This run uses the ASAP7 PDK with modified .lib files. The gates' delay, capacitance and power values were changed, so the results differ from those of the original ASAP7. The other PDK files (.lef, .gds, wire RC) are unchanged.

File: src/rtl/event_serializer_pkg.sv
// event_serializer_pkg: shared state encoding, default gap length and transaction-length helper.
package event_serializer_pkg;
   typedef enum logic [2:0] {S_IDLE, S_BIT, S_GAP, S_ACT, S_CLR, S_FIN} state_t;
   localparam int DEF_GAP_CYCLES = 59_999;
   function automatic int txn_cycles(input int word_w, input int gap_cycles, input bit parity);
      return 2 + (word_w + int'(parity)) * (gap_cycles + 1);
   endfunction
endpackage

File: src/rtl/event_serializer_gap_timer.sv
// gap_timer: loadable down-counter; zero flags the cycle whose decrement reaches 0.
module gap_timer #(
   parameter int W = 16
) (
   input  logic         clk,
   input  logic         rst_n,
   input  logic         load,
   input  logic         dec,
   input  logic [W-1:0] load_val,
   output logic         zero
);
   logic [W-1:0] cnt_q;
   always_ff @(posedge clk or negedge rst_n)
      if (!rst_n) cnt_q <= '0;
      else if (load) cnt_q <= load_val;
      else if (dec && cnt_q != '0) cnt_q <= cnt_q - W'(1);
   assign zero = dec ? cnt_q <= W'(1) : cnt_q == '0;
endmodule

File: src/rtl/event_serializer.sv
// event_serializer: replays a parallel word as spaced button-style events, MSB first.
// Define EVENT_SERIALIZER_PARITY_EN to append an even-parity bit before activity.
module event_serializer
   import event_serializer_pkg::*;
#(
   parameter int WORD_W     = 4,
   parameter int GAP_CYCLES = DEF_GAP_CYCLES
) (
   input  logic              clk,
   input  logic              rst_n,
   input  logic              start,
   input  logic [WORD_W-1:0] data,
   input  logic              clear_req,
   output logic              logic0,
   output logic              logic1,
   output logic              activity,
   output logic              activity_reset,
   output logic              busy,
   output logic              done
);
   localparam int GW = $clog2(GAP_CYCLES + 1);
   localparam int BW = $clog2(WORD_W + 2);
`ifdef EVENT_SERIALIZER_PARITY_EN
   localparam int NB = WORD_W + 1;
`else
   localparam int NB = WORD_W;
`endif
   state_t            state_q, state_d;
   logic [WORD_W-1:0] shift_q;
   logic [BW-1:0]     bcnt_q;
   logic              shift_in, gap_zero, accept;
   assign accept = state_q == S_IDLE && start;
`ifdef EVENT_SERIALIZER_PARITY_EN
   // Parity is shifted in behind the data so it reaches the MSB after the last data bit.
   logic par_q;
   always_ff @(posedge clk or negedge rst_n)
      if (!rst_n) par_q <= 1'b0;
      else if (accept) par_q <= ^data;
   assign shift_in = par_q;
`else
   assign shift_in = 1'b0;
`endif
   always_ff @(posedge clk or negedge rst_n)
      if (!rst_n) state_q <= S_IDLE;
      else state_q <= state_d;
   always_comb begin
      state_d = state_q;
      case (state_q)
         S_IDLE:       state_d = start ? S_BIT : clear_req ? S_CLR : S_IDLE;
         S_BIT:        state_d = S_GAP;
         S_GAP:        state_d = gap_zero ? (bcnt_q != '0 ? S_BIT : S_ACT) : S_GAP;
         S_ACT, S_CLR: state_d = S_FIN;
         default:      state_d = S_IDLE;
      endcase
   end
   always_comb begin
      logic1         = state_q == S_BIT && shift_q[WORD_W-1];
      logic0         = state_q == S_BIT && !shift_q[WORD_W-1];
      activity       = state_q == S_ACT;
      activity_reset = state_q == S_CLR;
      busy           = state_q inside {S_BIT, S_GAP, S_ACT, S_CLR};
      done           = state_q == S_FIN;
   end
   always_ff @(posedge clk or negedge rst_n)
      if (!rst_n) begin
         shift_q <= '0;
         bcnt_q  <= '0;
      end else if (accept) begin
         shift_q <= data;
         bcnt_q  <= BW'(NB);
      end else if (state_q == S_BIT) begin
         shift_q <= (shift_q << 1) | WORD_W'(shift_in);
         bcnt_q  <= bcnt_q - BW'(1);
      end
   gap_timer #(.W(GW)) u_gap (
      .clk      (clk),
      .rst_n    (rst_n),
      .load     (state_q == S_BIT),
      .dec      (state_q == S_GAP),
      .load_val (GW'(GAP_CYCLES)),
      .zero     (gap_zero)
   );
endmodule

File: config.mk
export PLATFORM = asap7
export DESIGN_NAME = event_serializer
export DESIGN_NICKNAME = d
export VERILOG_FILES = /design/src/rtl/event_serializer_pkg.sv /design/src/rtl/event_serializer_gap_timer.sv /design/src/rtl/event_serializer.sv
export SDC_FILE = /design/constraint.sdc
export NUM_CORES = 1
export LEC_CHECK = 0
export BUFFER_PORTS_ARGS = -buffer_cell BUFx2_ASAP7_75t_R
export CELL_PAD_IN_SITES_DETAIL_PLACEMENT = 1
export CELL_PAD_IN_SITES_GLOBAL_PLACEMENT = 1
export CORE_ASPECT_RATIO = 0.6
export CORE_UTILIZATION = 45
export CORNER = WC
export CTS_BUF_LIST = BUFx8_ASAP7_75t_R
export DETAILED_ROUTE_END_ITERATION = 10
export PLACE_DENSITY_LB_ADDON = 0.1
export SLEW_MARGIN = 20
export SYNTH_ARGS = -nofsm -noshare
export SYNTH_HDL_FRONTEND = slang
export SYNTH_SLANG_ARGS = --single-unit
export WC_NLDM_LIB_FILES = /design/modified/asap7sc7p5t_AO_RVT_SS_nldm_211120.lib /design/modified/asap7sc7p5t_INVBUF_RVT_SS_nldm_220122.lib /design/modified/asap7sc7p5t_OA_RVT_SS_nldm_211120.lib /design/modified/asap7sc7p5t_SIMPLE_RVT_SS_nldm_211120.lib /design/modified/asap7sc7p5t_SEQ_RVT_SS_nldm_220123.lib
File: constraint.sdc
# times in ps, capacitances in fF
create_clock -name clk -period 420 [get_ports clk]
set_input_delay 21 -clock clk [delete_from_list [all_inputs] [get_ports clk]]
set_output_delay 21 -clock clk [all_outputs]
set_load 1 [all_outputs]
File: asap7_excerpts/config.mk
# From asap7/config.mk (excerpt)
# The design's config.mk overrides what is set with ?=.
export DONT_USE_CELLS          = *x1p*_ASAP7* *xp*_ASAP7*
export DONT_USE_CELLS          += SDF* ICG*
export IO_PLACER_H             ?= M4
export IO_PLACER_V             ?= M5
export MIN_ROUTING_LAYER       ?= M2
export MIN_CLK_ROUTING_LAYER   ?= M4
export MAX_ROUTING_LAYER       ?= M7
File: asap7_excerpts/tech.lef
# From asap7/lef/asap7_tech_1x_201209.lef (excerpt)
LAYER M2
  TYPE ROUTING ;
  DIRECTION HORIZONTAL ;
  WIDTH 0.018 ;
  PITCH 0.045 0.036 ;
END M2
LAYER M3
  TYPE ROUTING ;
  DIRECTION VERTICAL ;
  PITCH 0.036 ;
  WIDTH 0.018 ;
END M3
LAYER M4
  TYPE ROUTING ;
  DIRECTION HORIZONTAL ;
  PITCH 0.048 ;
  WIDTH 0.024 ;
END M4
LAYER M5
  TYPE ROUTING ;
  DIRECTION VERTICAL ;
  PITCH 0.048 ;
  WIDTH 0.024 ;
END M5
LAYER M6
  TYPE ROUTING ;
  DIRECTION HORIZONTAL ;
  PITCH 0.064 ;
  WIDTH 0.032 ;
END M6
LAYER M7
  TYPE ROUTING ;
  DIRECTION VERTICAL ;
  PITCH 0.064 ;
  WIDTH 0.032 ;
  TYPE ROUTING ;
  DIRECTION VERTICAL ;
END M7
# From asap7/lef/asap7sc7p5t_28_R_1x_220121a.lef (excerpt)
SITE asap7sc7p5t
  CLASS CORE ;
  SIZE 0.054 BY 0.270 ;
END asap7sc7p5t
File: asap7_excerpts/setRC.tcl
# From asap7/setRC.tcl (excerpt)
# Resistance in kohm and capacitance in fF, per um of wire. Final timing uses extracted values instead.
set_layer_rc -layer M2 -resistance 4.62311E-02 -capacitance 1.84542E-01
set_layer_rc -layer M3 -resistance 3.63251E-02 -capacitance 1.53955E-01
set_layer_rc -layer M4 -resistance 2.03083E-02 -capacitance 1.89434E-01
set_layer_rc -layer M5 -resistance 1.93005E-02 -capacitance 1.71593E-01
set_layer_rc -layer M6 -resistance 1.18619E-02 -capacitance 1.76146E-01
set_layer_rc -layer M7 -resistance 1.25311E-02 -capacitance 1.47030E-01
set_wire_rc -signal -resistance 3.23151E-02 -capacitance 1.73323E-01
set_wire_rc -clock -resistance 5.13971E-02 -capacitance 1.44549E-01
File: asap7_excerpts/modified/cells.lib
/* modified .lib: these are not the original PDK's values */
/* An excerpt, not the whole library; the values are the modified ones that the flow read. Cells:
   for some kinds of gate, the type with the most total area after synthesis of the first run. Some
   cells of the worst setup path after synthesis of the first run are included. Some of that path's
   arcs have their delay table, with only the index points near the path's slews and loads. Further
   tables are examples, with their first few index points only. Units and nominal conditions, the
   same in each file, are given once. Other cells, attributes and tables are omitted. */
/* /design/modified/asap7sc7p5t_AO_RVT_SS_nldm_211120.lib (modified) */
library (asap7sc7p5t_AO_RVT_SS_nldm_211120) {
  delay_model : table_lookup;
  capacitive_load_unit (1,ff);
  leakage_power_unit : "1pW";
  time_unit : "1ps";
  voltage_unit : "1V";
  nom_voltage : 0.63;
  lu_table_template (delay_template_7x7_x1) {
    variable_1 : input_net_transition;
    variable_2 : total_output_net_capacitance;
  }
  power_lut_template (power_template_7x7_x1) {
    variable_1 : input_transition_time;
    variable_2 : total_output_net_capacitance;
  }
  cell (AO21x1_ASAP7_75t_R) {
    area : 0.08748;
    leakage_power () {
      value : 973.298;
    }
    pin (Y) {
      direction : output;
      function : "(A1 * A2) + (B)";
      internal_power () {
        related_pin : "B";
        when : "(!A1 * !A2)";
        rise_power (power_template_7x7_x1) {
          index_1 ("5, 10, 20");
          index_2 ("0.72, 1.44, 2.88");
          values ( \
            "0.100732, 0.104037, 0.106562", \
            "0.0978144, 0.101247, 0.104011", \
            "0.0924495, 0.0954865, 0.0989253" \
          );
        }
      }
    }
    pin (A1) {
      direction : input;
      capacitance : 0.560812;
      rise_capacitance : 0.560812;
      fall_capacitance : 0.552695;
    }
    pin (A2) {
      direction : input;
      capacitance : 0.575795;
      rise_capacitance : 0.575535;
      fall_capacitance : 0.575795;
    }
    pin (B) {
      direction : input;
      capacitance : 0.576764;
      rise_capacitance : 0.572622;
      fall_capacitance : 0.576764;
    }
  }
  cell (AO21x2_ASAP7_75t_R) {
    area : 0.10206;
    pin (Y) {
      direction : output;
      function : "(A1 * A2) + (B)";
      timing () {
        related_pin : "A1";
        timing_sense : positive_unate;
        timing_type : combinational;
        cell_rise (delay_template_7x7_x1) {
          index_1 ("10, 20, 40");
          index_2 ("1.44, 2.88");
          values ( \
            "37.9435, 45.0739", \
            "41.0883, 48.1885", \
            "47.0911, 54.1892" \
          );
        }
      }
    }
    pin (A1) {
      direction : input;
      capacitance : 0.561299;
      rise_capacitance : 0.561299;
      fall_capacitance : 0.553746;
    }
    pin (A2) {
      direction : input;
      capacitance : 0.577358;
      rise_capacitance : 0.577358;
      fall_capacitance : 0.577244;
    }
    pin (B) {
      direction : input;
      capacitance : 0.578014;
      rise_capacitance : 0.573922;
      fall_capacitance : 0.578014;
    }
  }
  cell (AO31x2_ASAP7_75t_R) {
    area : 0.23328;
    pin (Y) {
      direction : output;
      function : "(A1 * A2 * A3) + (B)";
      timing () {
        related_pin : "A1";
        timing_sense : positive_unate;
        timing_type : combinational;
        cell_rise (delay_template_7x7_x1) {
          index_1 ("20, 40, 80");
          index_2 ("1.44, 2.88");
          values ( \
            "42.4571, 49.5921", \
            "49.6928, 56.8325", \
            "60.7385, 68.0754" \
          );
        }
      }
    }
    pin (A1) {
      direction : input;
      capacitance : 1.11709;
      rise_capacitance : 1.10769;
      fall_capacitance : 1.11709;
    }
    pin (A2) {
      direction : input;
      capacitance : 1.03791;
      rise_capacitance : 1.03791;
      fall_capacitance : 1.03535;
    }
    pin (A3) {
      direction : input;
      capacitance : 1.02774;
      rise_capacitance : 1.02774;
      fall_capacitance : 1.0227;
    }
    pin (B) {
      direction : input;
      capacitance : 0.93655;
      rise_capacitance : 0.93655;
      fall_capacitance : 0.936092;
    }
  }
}
/* /design/modified/asap7sc7p5t_INVBUF_RVT_SS_nldm_220122.lib (modified) */
library (asap7sc7p5t_INVBUF_RVT_SS_nldm_211120) {
  lu_table_template (delay_template_7x7_x1) {
    variable_1 : input_net_transition;
    variable_2 : total_output_net_capacitance;
  }
  cell (BUFx6f_ASAP7_75t_R) {
    area : 0.1458;
    leakage_power () {
      value : 3734.09;
    }
    pin (Y) {
      direction : output;
      function : "A";
      timing () {
        related_pin : "A";
        timing_sense : positive_unate;
        timing_type : combinational;
        cell_rise (delay_template_7x7_x1) {
          index_1 ("10, 20, 40");
          index_2 ("5.76, 11.52");
          values ( \
            "28.9165, 36.2473", \
            "32.8312, 40.1611", \
            "40.0528, 47.4883" \
          );
        }
      }
    }
    pin (A) {
      direction : input;
      capacitance : 1.49978;
      rise_capacitance : 1.49978;
      fall_capacitance : 1.49815;
    }
  }
  cell (INVx1_ASAP7_75t_R) {
    area : 0.04374;
    leakage_power () {
      value : 855.661;
    }
    pin (Y) {
      direction : output;
      function : "!A";
      timing () {
        related_pin : "A";
        timing_sense : negative_unate;
        timing_type : combinational;
        cell_rise (delay_template_7x7_x1) {
          index_1 ("5, 10, 20");
          index_2 ("0.72, 1.44, 2.88");
          values ( \
            "7.55138, 11.1137, 18.1478", \
            "8.89618, 12.4831, 19.5252", \
            "11.5596, 15.2219, 22.2799" \
          );
        }
      }
    }
    pin (A) {
      direction : input;
      capacitance : 0.804485;
      rise_capacitance : 0.804485;
      fall_capacitance : 0.803576;
    }
  }
}
/* /design/modified/asap7sc7p5t_OA_RVT_SS_nldm_211120.lib (modified) */
library (asap7sc7p5t_OA_RVT_SS_nldm_211120) {
  lu_table_template (delay_template_7x7_x1) {
    variable_1 : input_net_transition;
    variable_2 : total_output_net_capacitance;
  }
  cell (OAI21x1_ASAP7_75t_R) {
    area : 0.11664;
    leakage_power () {
      value : 2157.41;
    }
    pin (Y) {
      direction : output;
      function : "(!A1 * !A2) + (!B)";
      timing () {
        related_pin : "A1";
        timing_sense : negative_unate;
        timing_type : combinational;
        cell_rise (delay_template_7x7_x1) {
          index_1 ("5, 10");
          index_2 ("0.72, 1.44");
          values ( \
            "16.4722, 21.5692", \
            "18.01, 23.0828" \
          );
        }
      }
    }
    pin (A1) {
      direction : input;
      capacitance : 1.32643;
      rise_capacitance : 1.32643;
      fall_capacitance : 1.31384;
    }
    pin (A2) {
      direction : input;
      capacitance : 1.12793;
      rise_capacitance : 1.12793;
      fall_capacitance : 1.12552;
    }
    pin (B) {
      direction : input;
      capacitance : 1.50615;
      rise_capacitance : 1.50497;
      fall_capacitance : 1.50615;
    }
  }
}
/* /design/modified/asap7sc7p5t_SIMPLE_RVT_SS_nldm_211120.lib (modified) */
library (asap7sc7p5t_SIMPLE_RVT_SS_nldm_211120) {
  lu_table_template (delay_template_7x7_x1) {
    variable_1 : input_net_transition;
    variable_2 : total_output_net_capacitance;
  }
  power_lut_template (power_template_7x7_x1) {
    variable_1 : input_transition_time;
    variable_2 : total_output_net_capacitance;
  }
  cell (AND3x1_ASAP7_75t_R) {
    area : 0.08748;
    leakage_power () {
      value : 1010.23;
    }
    pin (Y) {
      direction : output;
      function : "(A * B * C)";
      internal_power () {
        related_pin : "C";
        rise_power (power_template_7x7_x1) {
          index_1 ("5, 10");
          index_2 ("0.72, 1.44, 2.88");
          values ( \
            "0.0726939, 0.0753952, 0.0781728", \
            "0.0709591, 0.0736004, 0.0763752" \
          );
        }
      }
    }
    pin (A) {
      direction : input;
      capacitance : 0.762649;
      rise_capacitance : 0.760394;
      fall_capacitance : 0.762649;
    }
    pin (B) {
      direction : input;
      capacitance : 0.710475;
      rise_capacitance : 0.710475;
      fall_capacitance : 0.697758;
    }
    pin (C) {
      direction : input;
      capacitance : 0.709377;
      rise_capacitance : 0.709377;
      fall_capacitance : 0.694202;
    }
  }
  cell (AND4x2_ASAP7_75t_R) {
    area : 0.11664;
    pin (Y) {
      direction : output;
      function : "(A * B * C * D)";
      timing () {
        related_pin : "A";
        timing_sense : positive_unate;
        timing_type : combinational;
        cell_rise (delay_template_7x7_x1) {
          index_1 ("80, 160, 320");
          index_2 ("2.88, 5.76");
          values ( \
            "68.3475, 79.2067", \
            "83.7914, 94.842", \
            "106.731, 118.122" \
          );
        }
      }
    }
    pin (A) {
      direction : input;
      capacitance : 0.767166;
      rise_capacitance : 0.766598;
      fall_capacitance : 0.767166;
    }
    pin (B) {
      direction : input;
      capacitance : 0.709102;
      rise_capacitance : 0.709102;
      fall_capacitance : 0.695847;
    }
    pin (C) {
      direction : input;
      capacitance : 0.704057;
      rise_capacitance : 0.704057;
      fall_capacitance : 0.689541;
    }
    pin (D) {
      direction : input;
      capacitance : 0.728623;
      rise_capacitance : 0.728623;
      fall_capacitance : 0.712457;
    }
  }
  cell (AND5x2_ASAP7_75t_R) {
    area : 0.2916;
    pin (Y) {
      direction : output;
      function : "(A * B * C * D * E)";
      timing () {
        related_pin : "E";
        timing_sense : positive_unate;
        timing_type : combinational;
        cell_rise (delay_template_7x7_x1) {
          index_1 ("20, 40, 80");
          index_2 ("5.76, 11.52");
          values ( \
            "69.5941, 88.2269", \
            "73.1117, 91.6956", \
            "78.6704, 97.3683" \
          );
        }
      }
    }
    pin (A) {
      direction : input;
      capacitance : 1.29383;
      rise_capacitance : 1.29024;
      fall_capacitance : 1.29383;
    }
    pin (B) {
      direction : input;
      capacitance : 1.23029;
      rise_capacitance : 1.23029;
      fall_capacitance : 1.18738;
    }
    pin (C) {
      direction : input;
      capacitance : 1.26812;
      rise_capacitance : 1.26812;
      fall_capacitance : 1.22432;
    }
    pin (D) {
      direction : input;
      capacitance : 1.22596;
      rise_capacitance : 1.22596;
      fall_capacitance : 1.17199;
    }
    pin (E) {
      direction : input;
      capacitance : 1.20662;
      rise_capacitance : 1.20662;
      fall_capacitance : 1.15397;
    }
  }
  cell (NAND2x1_ASAP7_75t_R) {
    area : 0.08748;
    leakage_power () {
      value : 1070.89;
    }
    pin (Y) {
      direction : output;
      function : "(!A) + (!B)";
      timing () {
        related_pin : "A";
        timing_sense : negative_unate;
        timing_type : combinational;
        cell_rise (delay_template_7x7_x1) {
          index_1 ("5, 10, 20");
          index_2 ("0.72, 1.44, 2.88");
          values ( \
            "12.3789, 16.3041, 23.989", \
            "13.7386, 17.6975, 25.4143", \
            "16.6642, 20.5991, 28.3162" \
          );
        }
      }
    }
    pin (A) {
      direction : input;
      capacitance : 0.998891;
      rise_capacitance : 0.998891;
      fall_capacitance : 0.963814;
    }
    pin (B) {
      direction : input;
      capacitance : 0.9984;
      rise_capacitance : 0.9983;
      fall_capacitance : 0.9984;
    }
  }
  cell (NOR2x1_ASAP7_75t_R) {
    area : 0.08748;
    leakage_power () {
      value : 960.296;
    }
    pin (Y) {
      direction : output;
      function : "(!A * !B)";
      timing () {
        related_pin : "A";
        timing_sense : negative_unate;
        timing_type : combinational;
        cell_rise (delay_template_7x7_x1) {
          index_1 ("5, 10, 20");
          index_2 ("0.72, 1.44");
          values ( \
            "12.8291, 17.1072", \
            "14.3307, 18.6405", \
            "16.93, 21.2721" \
          );
        }
      }
    }
    pin (A) {
      direction : input;
      capacitance : 1.10004;
      rise_capacitance : 1.06832;
      fall_capacitance : 1.10004;
    }
    pin (B) {
      direction : input;
      capacitance : 1.11812;
      rise_capacitance : 1.11812;
      fall_capacitance : 1.1161;
    }
  }
  cell (OR5x1_ASAP7_75t_R) {
    area : 0.11664;
    leakage_power () {
      value : 593.612;
    }
    pin (Y) {
      direction : output;
      function : "(A) + (B) + (C) + (D) + (E)";
      timing () {
        related_pin : "A";
        timing_sense : positive_unate;
        timing_type : combinational;
        cell_rise (delay_template_7x7_x1) {
          index_1 ("5, 10, 20");
          index_2 ("0.72, 1.44");
          values ( \
            "27.5428, 33.4496", \
            "29.6277, 35.54", \
            "34.0138, 39.8967" \
          );
        }
      }
    }
    pin (A) {
      direction : input;
      capacitance : 0.637637;
      rise_capacitance : 0.637637;
      fall_capacitance : 0.634888;
    }
    pin (B) {
      direction : input;
      capacitance : 0.573855;
      rise_capacitance : 0.565624;
      fall_capacitance : 0.573855;
    }
    pin (C) {
      direction : input;
      capacitance : 0.571816;
      rise_capacitance : 0.5611;
      fall_capacitance : 0.571816;
    }
    pin (D) {
      direction : input;
      capacitance : 0.573506;
      rise_capacitance : 0.560884;
      fall_capacitance : 0.573506;
    }
    pin (E) {
      direction : input;
      capacitance : 0.622604;
      rise_capacitance : 0.608677;
      fall_capacitance : 0.622604;
    }
  }
  cell (TIEHIx1_ASAP7_75t_R) {
    area : 0.04374;
    leakage_power () {
      value : 1.17366;
    }
    pin (H) {
      direction : output;
      function : "1";
    }
  }
  cell (XNOR2x2_ASAP7_75t_R) {
    area : 0.16038;
    leakage_power () {
      value : 3575.16;
    }
    pin (Y) {
      direction : output;
      function : "(A * B) + (!A * !B)";
      timing () {
        related_pin : "A";
        timing_sense : positive_unate;
        timing_type : combinational;
        when : "B";
        cell_rise (delay_template_7x7_x1) {
          index_1 ("5, 10, 20");
          index_2 ("1.44, 2.88, 5.76");
          values ( \
            "33.1927, 39.3184, 49.9026", \
            "34.5702, 40.6981, 51.2833", \
            "37.2852, 43.4018, 53.9903" \
          );
        }
      }
    }
    pin (A) {
      direction : input;
      capacitance : 1.07361;
      rise_capacitance : 1.07264;
      fall_capacitance : 1.07361;
    }
    pin (B) {
      direction : input;
      capacitance : 1.02196;
      rise_capacitance : 1.02196;
      fall_capacitance : 0.920641;
    }
  }
}
/* /design/modified/asap7sc7p5t_SEQ_RVT_SS_nldm_220123.lib (modified) */
library (asap7sc7p5t_SEQ_RVT_SS_nldm_220123) {
  lu_table_template (delay_template_7x7) {
    variable_1 : input_net_transition;
    variable_2 : total_output_net_capacitance;
  }
  power_lut_template (passive_power_template_7x1) {
    variable_1 : input_transition_time;
  }
  cell (DFFASRHQNx1_ASAP7_75t_R) {
    area : 0.37908;
    leakage_power () {
      value : 3523.86;
    }
    pin (QN) {
      direction : output;
      function : "IQN";
      timing () {
        related_pin : "CLK";
        timing_sense : non_unate;
        timing_type : rising_edge;
        cell_rise (delay_template_7x7) {
          index_1 ("5, 10, 20");
          index_2 ("2.88, 5.76, 11.52, 23.04");
          values ( \
            "118.37, 145.594, 192.921, 283.502", \
            "120.63, 147.853, 195.184, 285.768", \
            "125.178, 152.401, 199.727, 290.312" \
          );
        }
      }
    }
    pin (CLK) {
      direction : input;
      capacitance : 0.407943;
      rise_capacitance : 0.407943;
      fall_capacitance : 0.407392;
      internal_power () {
        when : "(!D * !RESETN * !SETN * !QN)";
        rise_power (passive_power_template_7x1) {
          index_1 ("5, 10, 20");
          values ( \
            "0.154956, 0.153808, 0.15199" \
          );
        }
      }
    }
    pin (D) {
      direction : input;
      capacitance : 0.496142;
      rise_capacitance : 0.496142;
      fall_capacitance : 0.490391;
    }
    pin (RESETN) {
      direction : input;
      capacitance : 0.661783;
      rise_capacitance : 0.661783;
      fall_capacitance : 0.659002;
    }
    pin (SETN) {
      direction : input;
      capacitance : 0.964825;
      rise_capacitance : 0.964825;
      fall_capacitance : 0.964346;
    }
    ff (IQN,IQNN) {
      clear : "!SETN";
      clocked_on : "CLK";
      next_state : "!D";
      preset : "!RESETN";
    }
  }
}
(results with the modified .lib)
Cells and area after synthesis of the first run, for the excerpt's cell types

Cells by type:

| library cell                  | number | total area (µm²) |
|---|---|---|
| DFFASRHQNx1                   | 26     | 9.856 |
| AO21x1                        | 16     | 1.400 |
| AO31x2                        | 5      | 1.166 |
| AND3x1                        | 11     | 0.962 |
| INVx1                         | 22     | 0.962 |
| OAI21x1                       | 7      | 0.816 |
| OR5x1                         | 6      | 0.700 |
| NAND2x1                       | 6      | 0.525 |
| AND4x2                        | 4      | 0.467 |
| AO21x2                        | 4      | 0.408 |
| NOR2x1                        | 4      | 0.350 |
| XNOR2x2                       | 2      | 0.321 |
| AND5x2                        | 1      | 0.292 |
| BUFx6f                        | 2      | 0.292 |
| TIEHIx1                       | 1      | 0.044 |
| types not in the excerpt (20) | 50     | 5.409 |
| total                         | 167    | 23.970 |

Worst setup path after synthesis of the first run, arc by arc

No wires, ideal clock.

Path kind: flip-flop to flip-flop
Launch clock arrival: 0.0 ps

Arcs:

| library cell | pins      | edges        | input slew (ps) | load (fF) | cell delay (ps) |
|---|---|---|---|---|---|
| DFFASRHQNx1  | CLK to QN | rise to rise | 0.0             | 5.90      | 144.4 |
| AND4x2       | A to Y    | rise to rise | 125.2           | 5.16      | 85.8 |
| AND5x2       | E to Y    | rise to rise | 49.2            | 2.54      | 64.0 |
| BUFx6f       | A to Y    | rise to rise | 32.0            | 8.76      | 41.0 |
| AO31x2       | A1 to Y   | rise to rise | 29.9            | 0.56      | 41.7 |
| AO21x2       | A1 to Y   | rise to rise | 18.4            | 0.50      | 35.9 |

Arrival time: 412.8 ps
Data required time: 377.8 ps
Setup slack: -35.1 ps

(results with the modified .lib)
==> results.json, run 1 <==
{
  "ys_types": 35,
  "grt_pass1_wl_um": 908,
  "min_path_type": "input pin to register",
  "netSwitchingFraction_pct": 39.68,
  "grt.busiest_layer": "M2",
  "via_per_inst": 6.929,
  "p_sw_w": 0.0001007,
  "route.detailed.drc": 0,
  "first_iter_violations": 48,
  "avgSynthCellArea_um2": 0.1435,
  "r2r_slack_ps": 6,
  "intPower_w": 0.0001528,
  "n_fill_cell": 389,
  "worst_slew_pin_slew_ps": 186.6,
  "cts_tree": "done",
  "yosysTopAreaCell": "DFFASRHQNx1",
  "worst_clock_skew_ps": 3.245,
  "overflow": 0,
  "max-cap-violations": 0,
  "setup_ws_ps": 6.245,
  "power_frac_seq_pct": 23.0,
  "setup_viol": 0,
  "reg2regPathDepth": 5,
  "nets": 252,
  "slew_viol_final": 0,
  "r2r-end": "u_gap.cnt_q[2]$_DFFE_PN0P_",
  "pwr-share-clk_pct": 16.8,
  "grt_max_degree": 27,
  "antenna_left": 0,
  "r2r_start": "state_q[1]$_DFF_PN0_",
  "insertion_delay_ps": 73,
  "io_pins": 14,
  "root_buffer": "BUFx8",
  "min_period_ps": 413.8,
  "critPathCaptureType": "register",
  "grt_pass1_vias": 1873,
  "ir_drop_mv": 5.155,
  "finalWirelength_um": 585,
  "fp.dieH_um": 7.653,
  "wire_per_inst_um": 2.067,
  "drt_first_pass_iters": 4,
  "finalHoldViolCount": 0,
  "drive_gt1_share_pct": 39.92,
  "cts_num_sinks": 26,
  "core_um2": 50.74,
  "critPathArrivalTime_ps": 483,
  "final_area_um2": 30.82,
  "die_w_um": 11.42,
  "synth_area_um2": 23.97,
  "io_buffers": 13,
  "max_freq_ghz": 2.417,
  "grtUsagem3_pct": 16.30,
  "p_leak_nw": 264.1,
  "dp_hpwl_um": 413.7,
  "cts.clk_slew.worst_paths_ps": 28,
  "cts_buffers": 3,
  "synth_seq_cells": 26,
  "n_antenna_cell": 0,
  "syn_inst": 167,
  "critPathMaxFanout": 3,
  "relSlewSlack_pct": 41.69,
  "path_class": "register to register",
  "gp_congestion": 0.5651,
  "initial_core_util_pct": 47.24,
  "critPathLaunchType": "register",
  "synthFlopType": "DFFASRHQNx1",
  "yosysWarnings": 1,
  "period_share_pct": 98.51,
  "required_ps": 490,
  "std_cell_rows": 20,
  "synthArstFlopShare_pct": 100.0,
  "synthTopCellsByArea": "DFFASRHQNx1 (41%), AO21x1 (5.8%), AO31x2 (4.9%), AND3x1 (4.0%), INVx1 (4.0%)",
  "area_delta_synth_final_pct": 28.59,
  "place_area_um2": 28.58,
  "power_density_nw_per_um2": 8235,
  "combPwrFrac_pct": 60.2,
  "pre_cts_ws_ps": -9.537,
  "clockBufferDepth": 2,
  "ys_seq_area_share_pct": 41.12,
  "synth_most_common_cell": "DFFASRHQNx1",
  "grt_use_total_pct": 8.048,
  "worstSetupStartpoint": "state_q[1]$_DFF_PN0_",
  "status": "complete, no violations",
  "crit_end": "u_gap.cnt_q[2]$_DFFE_PN0P_",
  "use_m4_pct": 1.975,
  "htreeDepth": 1,
  "yosysTopAreaCellShare_pct": 41.12,
  "power_w": 0.0002538,
  "synth_common_cells": "DFFASRHQNx1 (26), INVx1 (22), AO21x1 (16), AND3x1 (11), AND2x2 (8)",
  "route.vias.total": 1961,
  "use_m2_pct": 19.30,
  "die-area_um2": 87.41
}
## per-layer routing
layer	vias to the layer above	wire [um]
M1	734	-
M2	1091	226
M3	117	282
M4	17	61
M5	2	12
M6	0	2
M7	-	0
## cells by family after synthesis
group	Yosys count	synth area share [%]
AOI/OAI and AO/OA	42	21.17
xor gates and xnor gates	3	2.007
buffers and inverters	31	8.516
DFF	26	41.12
other	1	0.1825
and+or+nand+nor	64	27.01
## registers in the layout, indices dropped and copies added (netlist names)
register / count
state_q: 3
shift_q: 4
bcnt_q: 3
u_gap.cnt_q: 16
## how the worst min path moves through the flow
stage	to	from	depth (start not counted)
after CTS	shift_q[0]$_DFFE_PN0P_	data[0]	3
final	shift_q[0]$_DFFE_PN0P_	data[0]	3
after floorplan	bcnt_q[0]$_DFFE_PN0P_	rst_n	0
after global routing	shift_q[0]$_DFFE_PN0P_	data[0]	3
after global placement	u_gap.cnt_q[8]$_DFFE_PN0P_	rst_n	1
after detailed placement	u_gap.cnt_q[8]$_DFFE_PN0P_	rst_n	1
## what timing repair did
| action | CTS | global route |
|---|---|---|
| endpoints found under the setup margin | 11 | 13 |
| pin swaps | 2 | 2 |
| gates cloned | 0 | 2 |
| endpoints found under the hold margin | 27 | 0 |
| hold buffers | 3 | 0 |
| setup buffers | 4 | 5 |
| resized for setup | 7 | 12 |
## area by class of cell
type	count	area, um^2	area share (%)
clock inverters	1	0.04374	0.1419
flip-flops and latches	26	9.856	31.98
multi-input cells	111	12.55	40.73
tie cells	26	1.137	3.690
well taps	40	1.166	3.784
inverters	24	1.166	3.784
clock buffers	3	0.5249	1.703
repair buffers	52	4.374	14.19
## cells in the final DEF (no fill, tap or decap), types with 2 or more instances in the layout
cell type,instances
AND2x2,7
AND3x1,8
AND3x2,3
AND4x1,4
AND4x2,6
AND5x1,4
AND5x2,2
AO21x1,16
AO21x2,4
AO22x1,4
AO31x2,5
AOI21x1,2
BUFx2,38
BUFx3,7
BUFx6f,6
BUFx8,3
DFFASRHQNx1,26
INVx1,22
NAND2x1,6
NOR2x1,4
OA21x2,2
OAI21x1,7
OR2x2,2
OR3x1,6
OR4x1,3
OR4x2,2
OR5x1,6
TIEHIx1,26
XNOR2x2,2
## per-stage QoR
stage	utilization [%]	std cells	hold WS [ps]	TNS, ps
floorplan	-	192	-13.46	-153.3
global placement	56.32	266	56.70	-16.46
detailed placement	56.32	266	56.36	-49.19
CTS	58.94	277	11.92	-0.1107
global route	60.75	283	11.54	-1.699
finish	60.75	283	13.69	0
## power by group through the flow
stage | logic (W) | registers [W] | clock network, W
5_1_grt | 0.000160 | 0.0000590 | 0.0000447
3_3_place_gp | 0.000126 | 0.0000594 | 0
2_1_floorplan | 0.0000889 | 0.0000653 | 0
6_report | 0.000153 | 0.0000583 | 0.0000426
4_1_cts | 0.000143 | 0.0000584 | 0.0000432
3_5_place_dp | 0.000128 | 0.0000599 | 0
## worst max-delay path, cell delays in order, from the launching register on
cell and delay (ps):
DFFASRHQNx1 134, BUFx3 54, BUFx6f 32, OR5x1 89, OR3x1 60, AO21x1 42
Power figures use the tool's default switching activity.
==> run 2, diff against run 1 <==
CTS_CLUSTER_DIAMETER = 40   (was default)
REMOVE_ABC_BUFFERS = 1   (was default)
(results with the modified .lib)
==> results.json, run 2 (synthesis gave the netlist of run 1 again) <==
{
  "die_w_um": 11.42,
  "nets": 254,
  "cts_buffers": 3,
  "max-cap-violations": 0,
  "setup_ws_ps": 3.397,
  "reg2regPathDepth": 4,
  "grt_use_total_pct": 7.721,
  "critPathArrivalTime_ps": 462,
  "slowest_delay_ps": 151,
  "required_ps": 465,
  "dp_hpwl_um": 419.8,
  "cts_tree": "done",
  "dr_wl_m4_um": 58,
  "largest_reg_flops": 16,
  "clockBufferDepth": 2,
  "status": "complete, no violations",
  "largestRegisters": "u_gap.cnt_q x16, shift_q x4",
  "drive_gt1_share_pct": 39.18,
  "period_share_pct": 99.19,
  "ir_drop_mv": 4.765,
  "path_buf_inv": 0,
  "io_buffers": 13,
  "core_um2": 50.74,
  "crit_path_top_delay_cell": "DFFASRHQNx1",
  "layout_common_cells": "BUFx2 (46), DFFASRHQNx1 (26), TIEHIx1 (26), INVx1 (22), AO21x1 (16)",
  "routed-wl-m3_um": 275,
  "root_buffer": "BUFx8",
  "power_density_nw_per_um2": 7900,
  "finalWirelength_um": 582,
  "grt_max_degree": 27,
  "r2r_start": "u_gap.cnt_q[7]$_DFFE_PN0P_",
  "n_antenna_cell": 0,
  "setup_viol": 0,
  "first_iter_violations": 59,
  "critPathCaptureType": "register",
  "worstHoldPathCells": 3,
  "worst_clock_skew_ps": 4.822,
  "min_path_type": "input pin to register",
  "std_cell_rows": 20,
  "route.vias.total": 2022,
  "drt_first_pass_iters": 2,
  "crit_family": "flip-flops",
  "cts_num_sinks": 26,
  "regMostFlops": "u_gap.cnt_q",
  "holdPathEnd": "shift_q[0]$_DFFE_PN0P_",
  "min_period_ps": 416.6,
  "grt_pass1_wl_um": 873,
  "relSlewSlack_pct": 41.04,
  "worst_slew_pin_slew_ps": 188.7,
  "r2r_slack_ps": 3,
  "multi_input_area_um2": 12.29,
  "fp.dieH_um": 7.653,
  "p_leak_nw": 259.1,
  "area_delta_synth_final_pct": 26.58,
  "io_pins": 14,
  "min_from": "data[0]",
  "initial_core_util_pct": 47.24,
  "insertion_delay_ps": 75,
  "critPathMaxFanout": 5,
  "htreeDepth": 1,
  "critPathLaunchType": "register",
  "antenna_left": 0,
  "pre_cts_ws_ps": -11.01,
  "rsz0062_at_grt": "true",
  "n_fill_cell": 376,
  "r2r-end": "u_gap.cnt_q[14]$_DFFE_PN0P_",
  "slew_viol_final": 0,
  "finalHoldViolCount": 0,
  "wire_per_inst_um": 2.042,
  "route.detailed.drc": 0,
  "worstPathCellList": "AND5x1 > OA21x2 > AO31x2 > AO21x2",
  "final_common_cell": "BUFx2",
  "max_freq_ghz": 2.400,
  "power_w": 0.0002397,
  "grt_pass1_vias": 1786,
  "die-area_um2": 87.41,
  "gp_congestion": 0.5411,
  "path_class": "register to register",
  "wl_m2_um": 243,
  "cts.clk_slew.worst_paths_ps": 30,
  "regArea_um2": 9.856,
  "holdWs_ps": 11.73,
  "via_per_inst": 7.095,
  "overflow": 0
}
==> run 2: layout make-up <==
class	instances	share of cell area, %
clock buffers	3	1.730
inverters	24	3.748
repair buffers	54	13.74
multi-input cells	111	40.51
tie cells	26	3.748
clock inverters	1	0.1922
well taps	40	3.844
flip-flops and latches	26	32.48
==> run 2: worst max path at each step <==
stage,from,to,slack [ps],cells after the start
floorplan,state_q[2]$_DFF_PN0_,shift_q[1]$_DFFE_PN0P_,-62,3
global placement,state_q[2]$_DFF_PN0_,u_gap.cnt_q[0]$_DFFE_PN0P_,4,6
detailed placement,state_q[1]$_DFF_PN0_,u_gap.cnt_q[0]$_DFFE_PN0P_,-11,4
CTS,state_q[1]$_DFF_PN0_,busy,-4,4
global route,u_gap.cnt_q[7]$_DFFE_PN0P_,u_gap.cnt_q[13]$_DFFE_PN0P_,-7,4
finish,u_gap.cnt_q[7]$_DFFE_PN0P_,u_gap.cnt_q[14]$_DFFE_PN0P_,3,4
==> run 2: worst register-to-register path, stage by stage (launching register included) <==
cell and delay (ps):
DFFASRHQNx1 151, AND5x1 90, OA21x2 67, AO31x2 45, AO21x2 36
==> run 2: repair_timing <==
action                     CTS  global route
gates cloned                 0             2
hold endpoints to repair    27             0
setup buffers                1             7
hold buffers                 3             0
pin swaps                    1             3
resized for setup            5             1
setup endpoints to repair    8            13
==> run 2: through the flow <==
step / instance area [um^2] / instances / utilization [%] / setup TNS (ps)
final: 30.34 / 285 / 59.80 / 0
after global routing: 30.34 / 285 / 59.80 / -16.09
after CTS: 29.71 / 278 / 58.56 / -3.821
after detailed placement: 28.75 / 270 / 56.67 / -42.37
after global placement: 28.75 / 270 / 56.67 / 0
after floorplan: 24.16 / 185 / - / -784.5
==> run 2: power by group <==
part | internal, W | total, W | switching (W)
combinational | 0.0000678 | 0.000139 | 0.0000709
clock | 0.0000252 | 0.0000432 | 0.0000180
sequential | 0.0000490 | 0.0000576 | 0.00000852
total | 0.000142 | 0.000240 | 0.0000974
==> run 2: metal layers <==
layer	vias up	track usage, %	share of wire (%)
M4	7	2.154	10
M7	-	0	0
M3	147	14.59	47
M5	0	0.6883	0.86
M1	738	-	-
M2	1130	20.14	42
M6	0	0	0
==> run 3, diff against run 2 <==
CORE_MARGIN = 0.75   (was default)
(results with the modified .lib)
==> results.json, run 3 (synthesis gave the netlist of run 1 again) <==
{
  "n_antenna_cell": 0,
  "critPathCaptureType": "register",
  "finalHoldViolCount": 0,
  "worstSetupStartpoint": "state_q[1]$_DFF_PN0_",
  "crit_path_top_delay_cell": "DFFASRHQNx1",
  "netSwitchingFraction_pct": 38.79,
  "cts_buffers": 3,
  "io_buffers": 13,
  "core_um2": 50.74,
  "final_util_pct": 60.66,
  "largestRegisters": "u_gap.cnt_q x16, shift_q x4",
  "route.detailed.drc": 0,
  "regMostFlops": "u_gap.cnt_q",
  "max-cap-violations": 0,
  "clockBufferDepth": 2,
  "path_buf_inv": 2,
  "power_density_nw_per_um2": 8021,
  "root_buffer": "BUFx8",
  "required_ps": 487,
  "first_iter_violations": 46,
  "min_period_ps": 417.7,
  "overflow": 0,
  "drive_gt1_share_pct": 40.56,
  "p_sw_w": 0.00009575,
  "status": "complete, no violations",
  "antenna_left": 0,
  "htreeDepth": 1,
  "tns_ps": 0,
  "dr_wl_m4_um": 54,
  "finalWirelength_um": 545,
  "via_per_inst": 6.737,
  "gp_congestion": 0.5961,
  "min_path_type": "input pin to register",
  "pwr-share-clk_pct": 17.4,
  "min_from": "data[0]",
  "std_cell_rows": 20,
  "die-area_um2": 78.13,
  "combPwrFrac_pct": 59.0,
  "insertion_delay_ps": 74,
  "path_class": "register to register",
  "grt_pass1_wl_um": 891,
  "rsz0062_at_grt": "true",
  "worstPathCellList": "BUFx3 > BUFx6f > OR4x2 > OR3x1 > AO21x1",
  "layout_common_cells": "BUFx2 (45), DFFASRHQNx1 (26), TIEHIx1 (26), INVx1 (23), AO21x1 (16)",
  "fp.dieH_um": 7.153,
  "largest_reg_flops": 16,
  "critPathLaunchType": "register",
  "wl_m2_um": 240,
  "worst_slew_pin_slew_ps": 190.8,
  "period_share_pct": 99.44,
  "setup_viol": 0,
  "io_pins": 14,
  "crit_family": "flip-flops",
  "initial_core_util_pct": 47.24,
  "grt_pass1_vias": 1803,
  "slew_viol_final": 0,
  "ir_drop_mv": 3.935,
  "routed-wl-m3_um": 242,
  "nets": 258,
  "final_area_um2": 30.78,
  "dp_hpwl_um": 419.1,
  "cts_tree": "done",
  "area_delta_synth_final_pct": 28.40,
  "drt_first_pass_iters": 2,
  "relSlewSlack_pct": 40.38,
  "critPathArrivalTime_ps": 485,
  "wire_per_inst_um": 1.886,
  "critPathMaxFanout": 4,
  "cts_num_sinks": 26,
  "intPower_w": 0.0001508,
  "place_area_um2": 28.90,
  "slowest_delay_ps": 141,
  "max_freq_ghz": 2.394,
  "cts.clk_slew.worst_paths_ps": 29,
  "grt_use_total_pct": 8.898,
  "final_common_cell": "BUFx2",
  "p_leak_nw": 267.8,
  "power_frac_seq_pct": 23.6,
  "r2r_start": "state_q[1]$_DFF_PN0_",
  "die_w_um": 10.92,
  "route.vias.total": 1947,
  "worst_clock_skew_ps": 3.921,
  "grt_max_degree": 27
}
run 3: changes by cell type in the layout (fill, tap and decap cells not counted):
cell	previous run	this run
BUFx2	46	45
INVx1	22	23
BUFx6f	2	4
AND5x1	5	4
INVx2	2	1
BUFx3	6	11
OR3x1	6	5
run 3: final cells by class:
type                            count  area, um^2
Fill cell                         402       19.96
Multi-Input combinational cell    109       12.09
Sequential cell                    26       9.856
Timing Repair Buffer               60       4.826
Tap cell                           40       1.166
Inverter                           24       1.137
Tie cell                           26       1.137
Clock buffer                        3      0.5249
Clock inverter                      1     0.04374
run 3: power groups by stage:
stage / registers [W] / clock network, W / logic (W)
3_3_place_gp: 0.0000590 / 0 / 0.000128
2_1_floorplan: 0.0000684 / 0 / 0.0000747
3_5_place_dp: 0.0000595 / 0 / 0.000130
6_report: 0.0000582 / 0.0000430 / 0.000146
5_1_grt: 0.0000591 / 0.0000453 / 0.000153
4_1_cts: 0.0000583 / 0.0000435 / 0.000141
run 3: timing repair:
action,in CTS,in global routing
cloned,0,0
setup buffers,6,5
hold buffers,3,0
endpoints found under the setup margin,13,15
pin swaps,3,11
resized for setup,6,7
endpoints found under the hold margin,27,0
run 3: through the flow:
step | hold WS [ps] | worst slack (ps) | std cells | power [W]
6_report | 12.30 | 2.334 | 289 | 0.0002469
2_1_floorplan | -13.46 | -62.02 | 185 | 0.0001431
4_1_cts | 12.21 | -0.9028 | 284 | 0.0002424
3_5_place_dp | 57.79 | -13.69 | 271 | 0.0001898
5_1_grt | 12.04 | -6.141 | 289 | 0.0002570
3_3_place_gp | 55.10 | -8.902 | 271 | 0.0001872
run 3: per-layer routing:
layer  part of all wire, %  vias up  global-route usage, %
M6                       0        0                      0
M7                       0        -                      0
M3                      44      107                  16.93
M2                      44     1091                  22.51
M1                       -      740                      -
M5                     1.3        0                  1.469
M4                     9.9        9                  2.391
run 3: path summary, 6_finish.rpt:
kind | endpoint | slack [ps] | depth (start not counted)
worst max-delay path | u_gap.cnt_q[1]$_DFFE_PN0P_ | 2 | 5
worst min-delay path | shift_q[0]$_DFFE_PN0P_ | 12 | 3
worst max register to register | u_gap.cnt_q[1]$_DFFE_PN0P_ | 2 | 5
worst min register to register | shift_q[0]$_DFFE_PN0P_ | 121 | 2
max in group asynchronous | u_gap.cnt_q[5]$_DFFE_PN0P_ | 350 | 3
min in group asynchronous | u_gap.cnt_q[12]$_DFFE_PN0P_ | 18 | 3
run 3: worst reg2reg max path, stage by stage (launching register included):
cell and delay [ps]:
DFFASRHQNx1 141, BUFx3 57, BUFx6f 32, OR4x2 84, OR3x1 57, AO21x1 40
